[config.mk]
export PLATFORM = ihp-sg13g2
export DESIGN_NAME = table_fsm
export DESIGN_NICKNAME = d
export VERILOG_FILES = /design/src/rtl/table_fsm_pkg.sv /design/src/rtl/table_fsm.sv
export SDC_FILE = /design/constraint.sdc
export NUM_CORES = 1
export LEC_CHECK = 0
export BUFFER_PORTS_ARGS = -buffer_cell sg13g2_buf_2
export CORE_AREA = 18 18 81 84
export CTS_BUF_LIST = sg13g2_buf_8
export CTS_CLUSTER_DIAMETER = 40
export CTS_CLUSTER_SIZE = 4
export DETAILED_ROUTE_END_ITERATION = 10
export DIE_AREA = 0 0 99 102
export SKIP_CTS_REPAIR_TIMING = 1
export SLEW_MARGIN = 20
export SYNTH_ARGS = -nofsm -noshare
export SYNTH_HDL_FRONTEND = slang
export SYNTH_SLANG_ARGS = --single-unit
[constraint.sdc]
create_clock -name clk -period 1 [get_ports clk]
set_input_delay 0.2 -clock clk [delete_from_list [all_inputs] [get_ports clk]]
set_output_delay 0.2 -clock clk [all_outputs]
set_load 0.05 [all_outputs]
[src/rtl/table_fsm_pkg.sv]
// Shared types and default constants for the two-byte sequence transmitter FSM.
package table_fsm_pkg;

  localparam int unsigned DATA_W = 8;

  localparam logic [DATA_W-1:0] DEF_BYTE0 = 8'h0D;
  localparam logic [DATA_W-1:0] DEF_BYTE1 = 8'h0A;

  typedef enum logic [2:0] {
    st_init      = 3'd0,
    st_load0     = 3'd1,
    st_waitload0 = 3'd2,
    st_waitsend0 = 3'd3,
    st_load1     = 3'd4,
    st_waitload1 = 3'd5,
    st_waitsend1 = 3'd6,
    st_finish    = 3'd7
  } state_t;

endpackage

[src/rtl/table_fsm.sv]
// Sends BYTE0 then BYTE1 to a transmitter on each start request, pacing on txempty.
// Outputs are flops loaded from the decode of the next state, so they track state exactly.
module table_fsm
  import table_fsm_pkg::*;
#(
  parameter logic [DATA_W-1:0] BYTE0 = DEF_BYTE0,
  parameter logic [DATA_W-1:0] BYTE1 = DEF_BYTE1
) (
  input  logic              clk,
  input  logic              reset,
  input  logic              start,
  input  logic              txempty,
  output logic              done,
  output logic [DATA_W-1:0] txdata,
  output logic              ldtxdata
);

  state_t            state;
  state_t            state_nxt;
  logic              done_nxt;
  logic              ldtxdata_nxt;
  logic [DATA_W-1:0] txdata_nxt;

  // State and output registers
  always_ff @(posedge clk) begin
    if (reset) begin
      state    <= st_init;
      done     <= 1'b0;
      ldtxdata <= 1'b0;
      txdata   <= '0;
    end else begin
      state    <= state_nxt;
      done     <= done_nxt;
      ldtxdata <= ldtxdata_nxt;
      txdata   <= txdata_nxt;
    end
  end

  // Next-state logic, then output decode of the state being entered
  always_comb begin
    state_nxt    = state;
    done_nxt     = 1'b0;
    ldtxdata_nxt = 1'b0;
    txdata_nxt   = '0;

    case (state)
      st_init:      if (start) state_nxt = st_load0;
      st_load0:     state_nxt = st_waitload0;
      st_waitload0: state_nxt = st_waitsend0;
      st_waitsend0: if (txempty) state_nxt = st_load1;
      st_load1:     state_nxt = st_waitload1;
      st_waitload1: state_nxt = st_waitsend1;
      st_waitsend1: if (txempty) state_nxt = st_finish;
      st_finish:    state_nxt = st_init;
      default:      state_nxt = st_init;
    endcase

    case (state_nxt)
      st_load0: begin
        ldtxdata_nxt = 1'b1;
        txdata_nxt   = BYTE0;
      end
      st_waitload0, st_waitsend0: txdata_nxt = BYTE0;
      st_load1: begin
        ldtxdata_nxt = 1'b1;
        txdata_nxt   = BYTE1;
      end
      st_waitload1, st_waitsend1: txdata_nxt = BYTE1;
      st_finish:    done_nxt = 1'b1;
      default: begin
        done_nxt     = 1'b0;
        ldtxdata_nxt = 1'b0;
        txdata_nxt   = '0;
      end
    endcase
  end

endmodule

==> out/results.ini, run 1 <==
[clock_network]
root_buffer = buf_8
cts_sinks = 8
clockBufferDepth = 2
path_clk_slew_ns = 0.02
htree_levels = 1
clk_latency_ns = 0.12
cts_tree = built
cts_buffers = 3

[power_and_ir_drop]
seq_power_share_pct = 54.5
power_switching_uw = 157
switching_share_pct = 18.3
p_comb_share_pct = 10.8
p_per_area_nw_per_um2 = 976
peakVddDrop_mv = 2.44
p_leak_uw = 0.197
clkPwrFrac_pct = 34.7
p_int_uw = 703
totalPowerFinal_uw = 860

[critical_path]
worstPathRequired_ns = 0.99
critPathTopFamily = simple AND/OR/NAND/NOR gates
worst-path-buf-inv = 0
start_kind = register
reg2reg_from = state[1]
crit_fanout = 8
worstPathArrival_ns = 0.71
cp_cell_sequence = and3_1 > nand2b_1 > a21oi_1
crit_type = register to register
end_kind = register
cp_slowest_cell = dfrbpq_1
critPathLaunch = state[1]
slowest_delay_ns = 0.25

[placed_design]
dp_hpwl_um = 964
place_worst_setup_slack_ns = 0.269
gp_congestion = 0.473
port_buffers = 9

[layout]
area_growth_syn_to_layout_pct = 26.9
fillers = 297
antennaDiodeCount = 0
final_nets = 64
final_layout_size_suffix_gt1_share_pct = 24.1
post-route-util_pct = 22.0

[floorplan]
core_area_um2 = 4010
die_h_um = 102
fp.dieW_um = 99
fp.dieArea_um2 = 10100
io_pins = 14
initial_core_util_pct = 17.3
rows = 17
nWellTaps = 0

[route]
routed_wl_um = 1160
route.detailed.drc = 0
drtIter0Drc = 13
ant_nets = 0
vias = 301
firstDrtPassIters = 4
wire_per_inst_um = 19.9
vias_per_cell = 5.19

[synthesis]
syn_area_per_cell_um2 = 16.9
synth.distinct_cells = 18
ys_seq_area_share_pct = 56.4
synthTopCellsByArea = dfrbpq_1, buf_1, nor2_1
netlist_instances = 41
syn-cell-area_um2 = 695
synth-seq-cells = 8
synth.top_cells.by_count = dfrbpq_1, buf_1, nor2_1
synth_most_common_cell = dfrbpq_1
synthFlopType = dfrbpq_1
synth_top_cell_by_area = dfrbpq_1
synth.top_cell.area_share_pct = 56.4
yosys_warnings = 1

[global_routing]
overflow = 0
grt_pass1_wl_um = 1870
grtUsagemetal2_pct = 4.04
antenna_found_initial = 0
grt_pass1_vias = 319
grt_use_total_pct = 1.80
busiest_layer = Metal2
use_metal4_pct = 0
metal3_usage_pct = 3.23
grt_max_degree = 9

[timing]
rsz0062_at_grt = false
relSlewSlack_pct = 94.4
finalSetupTns_ns = 0
fmax_mhz = 1390
hold_viol_final = 0
maxSlewViolCount = 0
finalSetupViolCount = 0
drv_fanout = 0
fin_skew_ns = 0.00116
period_minus_slack_ns = 0.719
fin_ws_ns = 0.281
tightest_slew_ns = 0.141
min_period_over_period_pct = 71.9

[job]
maxCapViolCount = 0

[worst_hold_path]
hold_start = reset
hold_path.class = input port to register

[outcome]
outcome = finished, final reports clean

-- placed cells by master, fill, tap and decap left out, types with 2 or more instances in the layout --
| master | n |
|---|---|
| a21oi_1 | 3 |
| buf_2 | 9 |
| buf_8 | 3 |
| dfrbpq_1 | 8 |
| nand2_1 | 3 |
| nand2b_1 | 2 |
| nor2_1 | 5 |
| nor3_1 | 4 |
| tiehi | 8 |
| tielo | 4 |
-- registers in the layout, summed over array words and instances, names as in the netlist --
signal / count
done: 1
state: 3
txdata: 3
ldtxdata: 1
-- power groups by stage --
| stage | clock, uW | combinational, uW | sequential, uW |
|---|---|---|---|
| floorplan | 0 | 52.8 | 489 |
| global placement | 0 | 90.6 | 471 |
| detailed placement | 0 | 92.5 | 472 |
| CTS | 305 | 92.6 | 469 |
| global route | 320 | 100 | 471 |
| finish | 299 | 92.5 | 469 |
-- layout make-up --
| type | count | area (um2) | share of cell area [%] |
|---|---|---|---|
| clock buffer | 3 | 70.8 | 8.02 |
| timing repair buffer | 10 | 88.9 | 10.1 |
| tie | 12 | 87.1 | 9.88 |
| multi-input combinational | 24 | 238 | 27.0 |
| sequential | 8 | 392 | 44.4 |
| inverter | 1 | 5.44 | 0.617 |
-- cell families (layout without fill, tap and decap cells) --
| group | after synthesis | after routing | share of synthesized area [%] |
|---|---|---|---|
| AOI/OAI and AO/OA | 5 | 5 | 7.31 |
| DFF | 8 | 8 | 56.4 |
| buffers and inverters | 7 | 14 | 7.31 |
| other | 2 | 12 | 2.09 |
| and+or+nand+nor | 18 | 18 | 24.3 |
| muxes | 1 | 1 | 2.61 |
-- routing by layer --
metal,vias to the layer above,part of all wire [%],wire length [um]
Metal5,-,0,0
Metal4,0,1.1,13
Metal3,2,51,588
Metal2,137,48,554
Metal1,162,-,-
-- path summary, 6_finish.rpt --
path	to	slack (ns)	cells past startpoint
hold / removal	state[2]	0.26	2
hold reg to reg	ldtxdata	0.32	1
setup reg to reg	txdata[1]	0.28	3
setup / recovery	txdata[1]	0.28	3
-- metrics by stage --
step	std cells	instance area (um2)	hold WS [ns]
6_report	58	882	0.264
5_1_grt	58	882	0.276
4_1_cts	58	882	0.264
3_5_place_dp	55	811	0.306
3_3_place_gp	55	811	0.302
2_1_floorplan	51	767	0.253
-- worst reg2reg max path, delay by kind of cell (launching register included) --
kind               cells  stage delay (ns)
and+or+nand+nor        2             0.27
DFF                    1             0.25
AOI/OAI and AO/OA      1             0.08
Note: power is estimated with default switching activity, not from simulation.
==> inputs of run 2 (changes only) <==
==> constraint.sdc (replaced) <==
create_clock -name clk -period 0.8 [get_ports clk]
set_input_delay 0.16 -clock clk [delete_from_list [all_inputs] [get_ports clk]]
set_output_delay 0.16 -clock clk [all_outputs]
set_load 0.05 [all_outputs]
==> run 2 against run 1 <==
Compared with the run above:
- core utilization did not move
- via count fell by 2.3%
- setup slack got worse by 0.19 ns
- wire length fell by 2.1%
- register-to-register slack got worse by 0.19 ns
- sequential cell count did not move
- final area did not move
- die area did not move
- sequential share of layout area did not move
- sequential power rose by 25%
- count of clock-buffer cells in the layout did not move
- clock skew rose by 0.00078 ns
- critical path type unchanged
- critical endpoint unchanged
- highest routed layer unchanged
==> out/results.ini, run 2 (synthesis gave the netlist of run 1 again) <==
[outcome]
outcome = finished, final reports clean

[floorplan]
fp.dieArea_um2 = 10100  ; unchanged
initial_core_util_pct = 17.3  ; unchanged
fp.dieW_um = 99  ; unchanged
nWellTaps = 0  ; unchanged
die_h_um = 102  ; unchanged
core_area_um2 = 4010  ; unchanged
rows = 17  ; unchanged
io_pins = 14  ; unchanged

[route]
firstDrtPassIters = 4  ; unchanged
routed_wl_um = 1130  ; -2.1%
drtIter0Drc = 42  ; +29
vias_per_cell = 5.07  ; -2.3%
ant_nets = 0  ; unchanged
vias = 294  ; -2.3%
wire_per_inst_um = 19.5  ; -2.1%
route.detailed.drc = 0  ; unchanged

[layout]
final_common_cell = buf_2
final_layout_size_suffix_gt1_share_pct = 24.1  ; unchanged
final_nets = 64  ; unchanged
design_area_um2 = 882  ; unchanged
fin_cells = 58  ; unchanged
antennaDiodeCount = 0  ; unchanged
largestRegisters = state (3), txdata (3)
final_cell_mix = buf_2, dfrbpq_1, tiehi, nor2_1
area_growth_syn_to_layout_pct = 26.9  ; unchanged

[timing]
relSlewSlack_pct = 94.5  ; +0.16 points
period_minus_slack_ns = 0.713  ; -0.00551 ns
hold_viol_final = 0  ; unchanged
maxSlewViolCount = 0  ; unchanged
fin_skew_ns = 0.00194  ; +0.000780 ns
fmax_mhz = 1400  ; +0.77%
finalSetupTns_ns = 0  ; unchanged
rsz0062_at_grt = false
finalSetupViolCount = 0  ; unchanged
min_period_over_period_pct = 89.2  ; +17 points
drv_fanout = 0  ; unchanged
tightest_slew_ns = 0.137  ; -0.00404 ns

[critical_path]
crit_fanout = 8  ; unchanged
critPathTopFamily = simple AND/OR/NAND/NOR gates
cp_cell_sequence = and3_1 > nand2b_1 > a21oi_1
slowest_delay_ns = 0.25  ; about the same
worstPathArrival_ns = 0.71  ; about the same
worstPathRequired_ns = 0.79  ; -0.20 ns
cp_slowest_cell = dfrbpq_1
worst-path-buf-inv = 0  ; unchanged
start_kind = register
end_kind = register
crit_type = register to register

[power_and_ir_drop]
peakVddDrop_mv = 5.20  ; +110%
p_leak_uw = 0.199  ; +1.0%
p_per_area_nw_per_um2 = 1230  ; +26%

[global_routing]
antenna_found_initial = 0  ; unchanged
overflow = 0  ; unchanged
grt_pass1_wl_um = 1760  ; -5.8%
grt_use_total_pct = 1.75  ; -0.052 points
grt_max_degree = 9  ; unchanged
grt_pass1_vias = 305  ; -4.4%

[placed_design]
gp_congestion = 0.476  ; +0.51%
port_buffers = 9  ; unchanged
dp_hpwl_um = 908  ; -5.8%
placed_cell_area_um2 = 811  ; unchanged
dp_cells = 55  ; unchanged

[clock_network]
clk_latency_ns = 0.12  ; about the same
cts_tree = built
cts_sinks = 8  ; unchanged
htree_levels = 1  ; unchanged
clockBufferDepth = 2  ; unchanged
root_buffer = buf_8
cts_buffers = 3  ; unchanged
path_clk_slew_ns = 0.02  ; about the same

[job]
maxCapViolCount = 0  ; unchanged

[worst_hold_path]
hold_path.class = input port to register

[run 2: metal layers]
layer | routed length (um) | vias up | GRT usage [%]
Metal5 | 0 | - | 0
Metal2 | 507 | 129 | 3.34
Metal4 | 5 | 0 | 0
Metal3 | 620 | 2 | 3.60
Metal1 | - | 163 | -
[run 2: power breakdown]
part           total [uW]  switching, uW  internal, uW
clock network         382            107           275
logic                 116           84.0          31.6
registers             586           13.4           572
[run 2: cell type report]
class	count	area, um2
flip-flops and latches	8	392
clock buffers	3	70.8
multi-input cells	24	238
inverters	1	5.44
repair buffers	10	88.9
fillers	282	3130
tie cells	12	87.1
[run 2: metrics by stage]
step / hold WS [ns] / setup WS [ns] / util, % / total power (uW)
final: 0.221 / 0.0866 / 22.0 / 1080
after CTS: 0.222 / 0.0970 / 22.0 / 1090
after global placement: 0.345 / 0.108 / 20.2 / 702
after global routing: 0.245 / 0.00716 / 22.0 / 1110
after detailed placement: 0.352 / 0.0911 / 20.2 / 704
after floorplan: 0.213 / 0.0930 / - / 677
[run 2: final timing paths]
path / endpoint / startpoint / slack [ns] / cells after the start
worst max-delay path: txdata[1] / state[1] / 0.09 / 3
worst min-delay path: state[2] / reset / 0.22 / 2
worst min register to register: state[2] / state[2] / 0.38 / 2
worst max register to register: txdata[1] / state[1] / 0.09 / 3
==> inputs of run 3 (changes only) <==
--- a/config.mk
+++ b/config.mk
@@ -12,6 +12,7 @@
 export CTS_CLUSTER_SIZE = 4
 export DETAILED_ROUTE_END_ITERATION = 10
 export DIE_AREA = 0 0 99 102
+export SETUP_SLACK_MARGIN = 0.4
 export SKIP_CTS_REPAIR_TIMING = 1
 export SLEW_MARGIN = 20
 export SYNTH_ARGS = -nofsm -noshare
==> run 3 against run 2 <==
Compared with the run above:
- non-clock buffer count rose by 4
- hold slack gained 0.0092 ns
- combinational power increased by 31%
- largest cell class unchanged
- largest power group unchanged
==> out/results.ini, run 3 (synthesis gave the netlist of run 1 again) <==
[critical_path]
worst-path-buf-inv = 0  ; unchanged
critPathTopFamily = simple AND/OR/NAND/NOR gates
cp_cell_sequence = and3_2 > nand2b_1 > a21oi_2
cp_slowest_cell = dfrbpq_2
slowest_delay_ns = 0.22  ; -0.03 ns
worstPathRequired_ns = 0.80  ; about the same
crit_type = register to register
reg2reg_slack_ns = 0.12  ; +0.03 ns
worstPathArrival_ns = 0.68  ; -0.03 ns
crit_fanout = 8  ; unchanged
end_kind = register
start_kind = register

[outcome]
outcome = finished, final reports clean

[layout]
final_common_cell = buf_8
final_layout_size_suffix_gt1_share_pct = 46.8  ; +23 points
antennaDiodeCount = 0  ; unchanged
area_growth_syn_to_layout_pct = 51.2
final_nets = 68  ; +6.3%
post-route-util_pct = 26.2  ; +4.2 points
final_cell_mix = buf_8, dfrbpq_2, tiehi
largestRegisters = state (3), txdata (3)

[route]
routed_wl_um = 1210  ; +7.1%
ant_nets = 0  ; unchanged
route.detailed.drc = 0  ; unchanged
vias_per_cell = 4.69  ; -7.4%
drtIter0Drc = 12  ; -71%
firstDrtPassIters = 3  ; -1
wire_per_inst_um = 19.6  ; +0.15%
vias = 291  ; -1.0%

[power_and_ir_drop]
p_int_uw = 920  ; +4.6%
switching_share_pct = 18.3  ; -0.61 points
clkPwrFrac_pct = 33.3  ; -2.0 points
power_switching_uw = 205  ; +0.52%
peakVddDrop_mv = 1.45  ; -72%
seq_power_share_pct = 53.2  ; -0.9 points
p_per_area_nw_per_um2 = 1070  ; -13%
p_leak_uw = 0.192  ; -3.6%
p_comb_share_pct = 13.5  ; +2.8 points

[placed_design]
port_buffers = 9  ; unchanged
dp_hpwl_um = 940  ; +3.5%
gp_congestion = 0.483  ; +1.5%

[floorplan]
nWellTaps = 0  ; unchanged
initial_core_util_pct = 17.3  ; unchanged
io_pins = 14  ; unchanged
rows = 17  ; unchanged
fp.dieArea_um2 = 10100  ; unchanged
fp.dieW_um = 99  ; unchanged
core_area_um2 = 4010  ; unchanged
die_h_um = 102  ; unchanged

[clock_network]
path_clk_slew_ns = 0.02  ; about the same
clockBufferDepth = 2  ; unchanged
clk_latency_ns = 0.12  ; about the same
cts_tree = built
cts_sinks = 8  ; unchanged
htree_levels = 1  ; unchanged
root_buffer = buf_8
cts_buffers = 3  ; unchanged

[timing]
min_period_over_period_pct = 85.3  ; -3.9 points
rsz0062_at_grt = true
finalSetupViolCount = 0  ; unchanged
period_minus_slack_ns = 0.682  ; -0.0311 ns
maxSlewViolCount = 0  ; unchanged
relSlewSlack_pct = 95.1  ; +0.53 points
finalSetupTns_ns = 0  ; unchanged
tightest_slew_ns = 0.123  ; -0.0133 ns
fin_skew_ns = 0.000276  ; -0.00166 ns
drv_fanout = 0  ; unchanged
hold_viol_final = 0  ; unchanged
fmax_mhz = 1470  ; +4.6%

[worst_hold_path]
hold_path.class = input port to register

[global_routing]
grt_use_total_pct = 1.79  ; +0.042 points
antenna_found_initial = 0  ; unchanged
grt_max_degree = 9  ; unchanged
grt_pass1_wl_um = 1760  ; unchanged
overflow = 0  ; unchanged
grt_pass1_vias = 276  ; -9.5%

[job]
maxCapViolCount = 0  ; unchanged

[run 3: cell count changes in the layout (fill, tap and decap cells not counted), moves of 2 or more]
cell | previous run | this run
buf_2 | 9 | 4
buf_8 | 3 | 10
dfrbpq_2 | 0 | 8
buf_1 | 1 | 3
dfrbpq_1 | 8 | 0
[run 3: metal layers]
layer	track usage (%)	vias to the layer above	share of wire [%]	wire, um
Metal1	-	171	-	-
Metal2	4.42	120	51	622
Metal3	2.90	0	49	590
Metal4	0	0	0	0
Metal5	0	-	0	0
[run 3: power groups by stage]
stage          sequential [uW]  clock (uW)  combinational, uW
2_1_floorplan              620           0               71.5
3_3_place_gp               597           0                114
3_5_place_dp               599           0                116
4_1_cts                    595         384                116
5_1_grt                    601         407                162
6_report                   599         374                152
[run 3: worst paths after layout]
check,endpoint,from,cells past startpoint
worst min-delay path,txdata[1],reset,2
worst max register to register,txdata[1],state[1],3
worst max-delay path,txdata[1],state[1],3
worst min register to register,txdata[3],state[2],1
[run 3: metrics by stage]
stage	instances	hold slack, ns	power [uW]	setup WS, ns	area, um2
2_1_floorplan	51	0.213	691	0.203	807
3_3_place_gp	55	0.286	711	0.107	831
3_5_place_dp	55	0.292	714	0.0923	831
4_1_cts	58	0.219	1100	0.105	902
5_1_grt	62	0.238	1170	0.0712	1050
6_report	62	0.230	1130	0.118	1050
[run 3: final cells by class]
| class | instances | area, um2 |
|---|---|---|
| clock buffers | 3 | 70.8 |
| fillers | 278 | 2960 |
| inverters | 1 | 5.44 |
| multi-input cells | 24 | 258 |
| flip-flops and latches | 8 | 406 |
| tie cells | 12 | 87.1 |
| repair buffers | 14 | 223 |
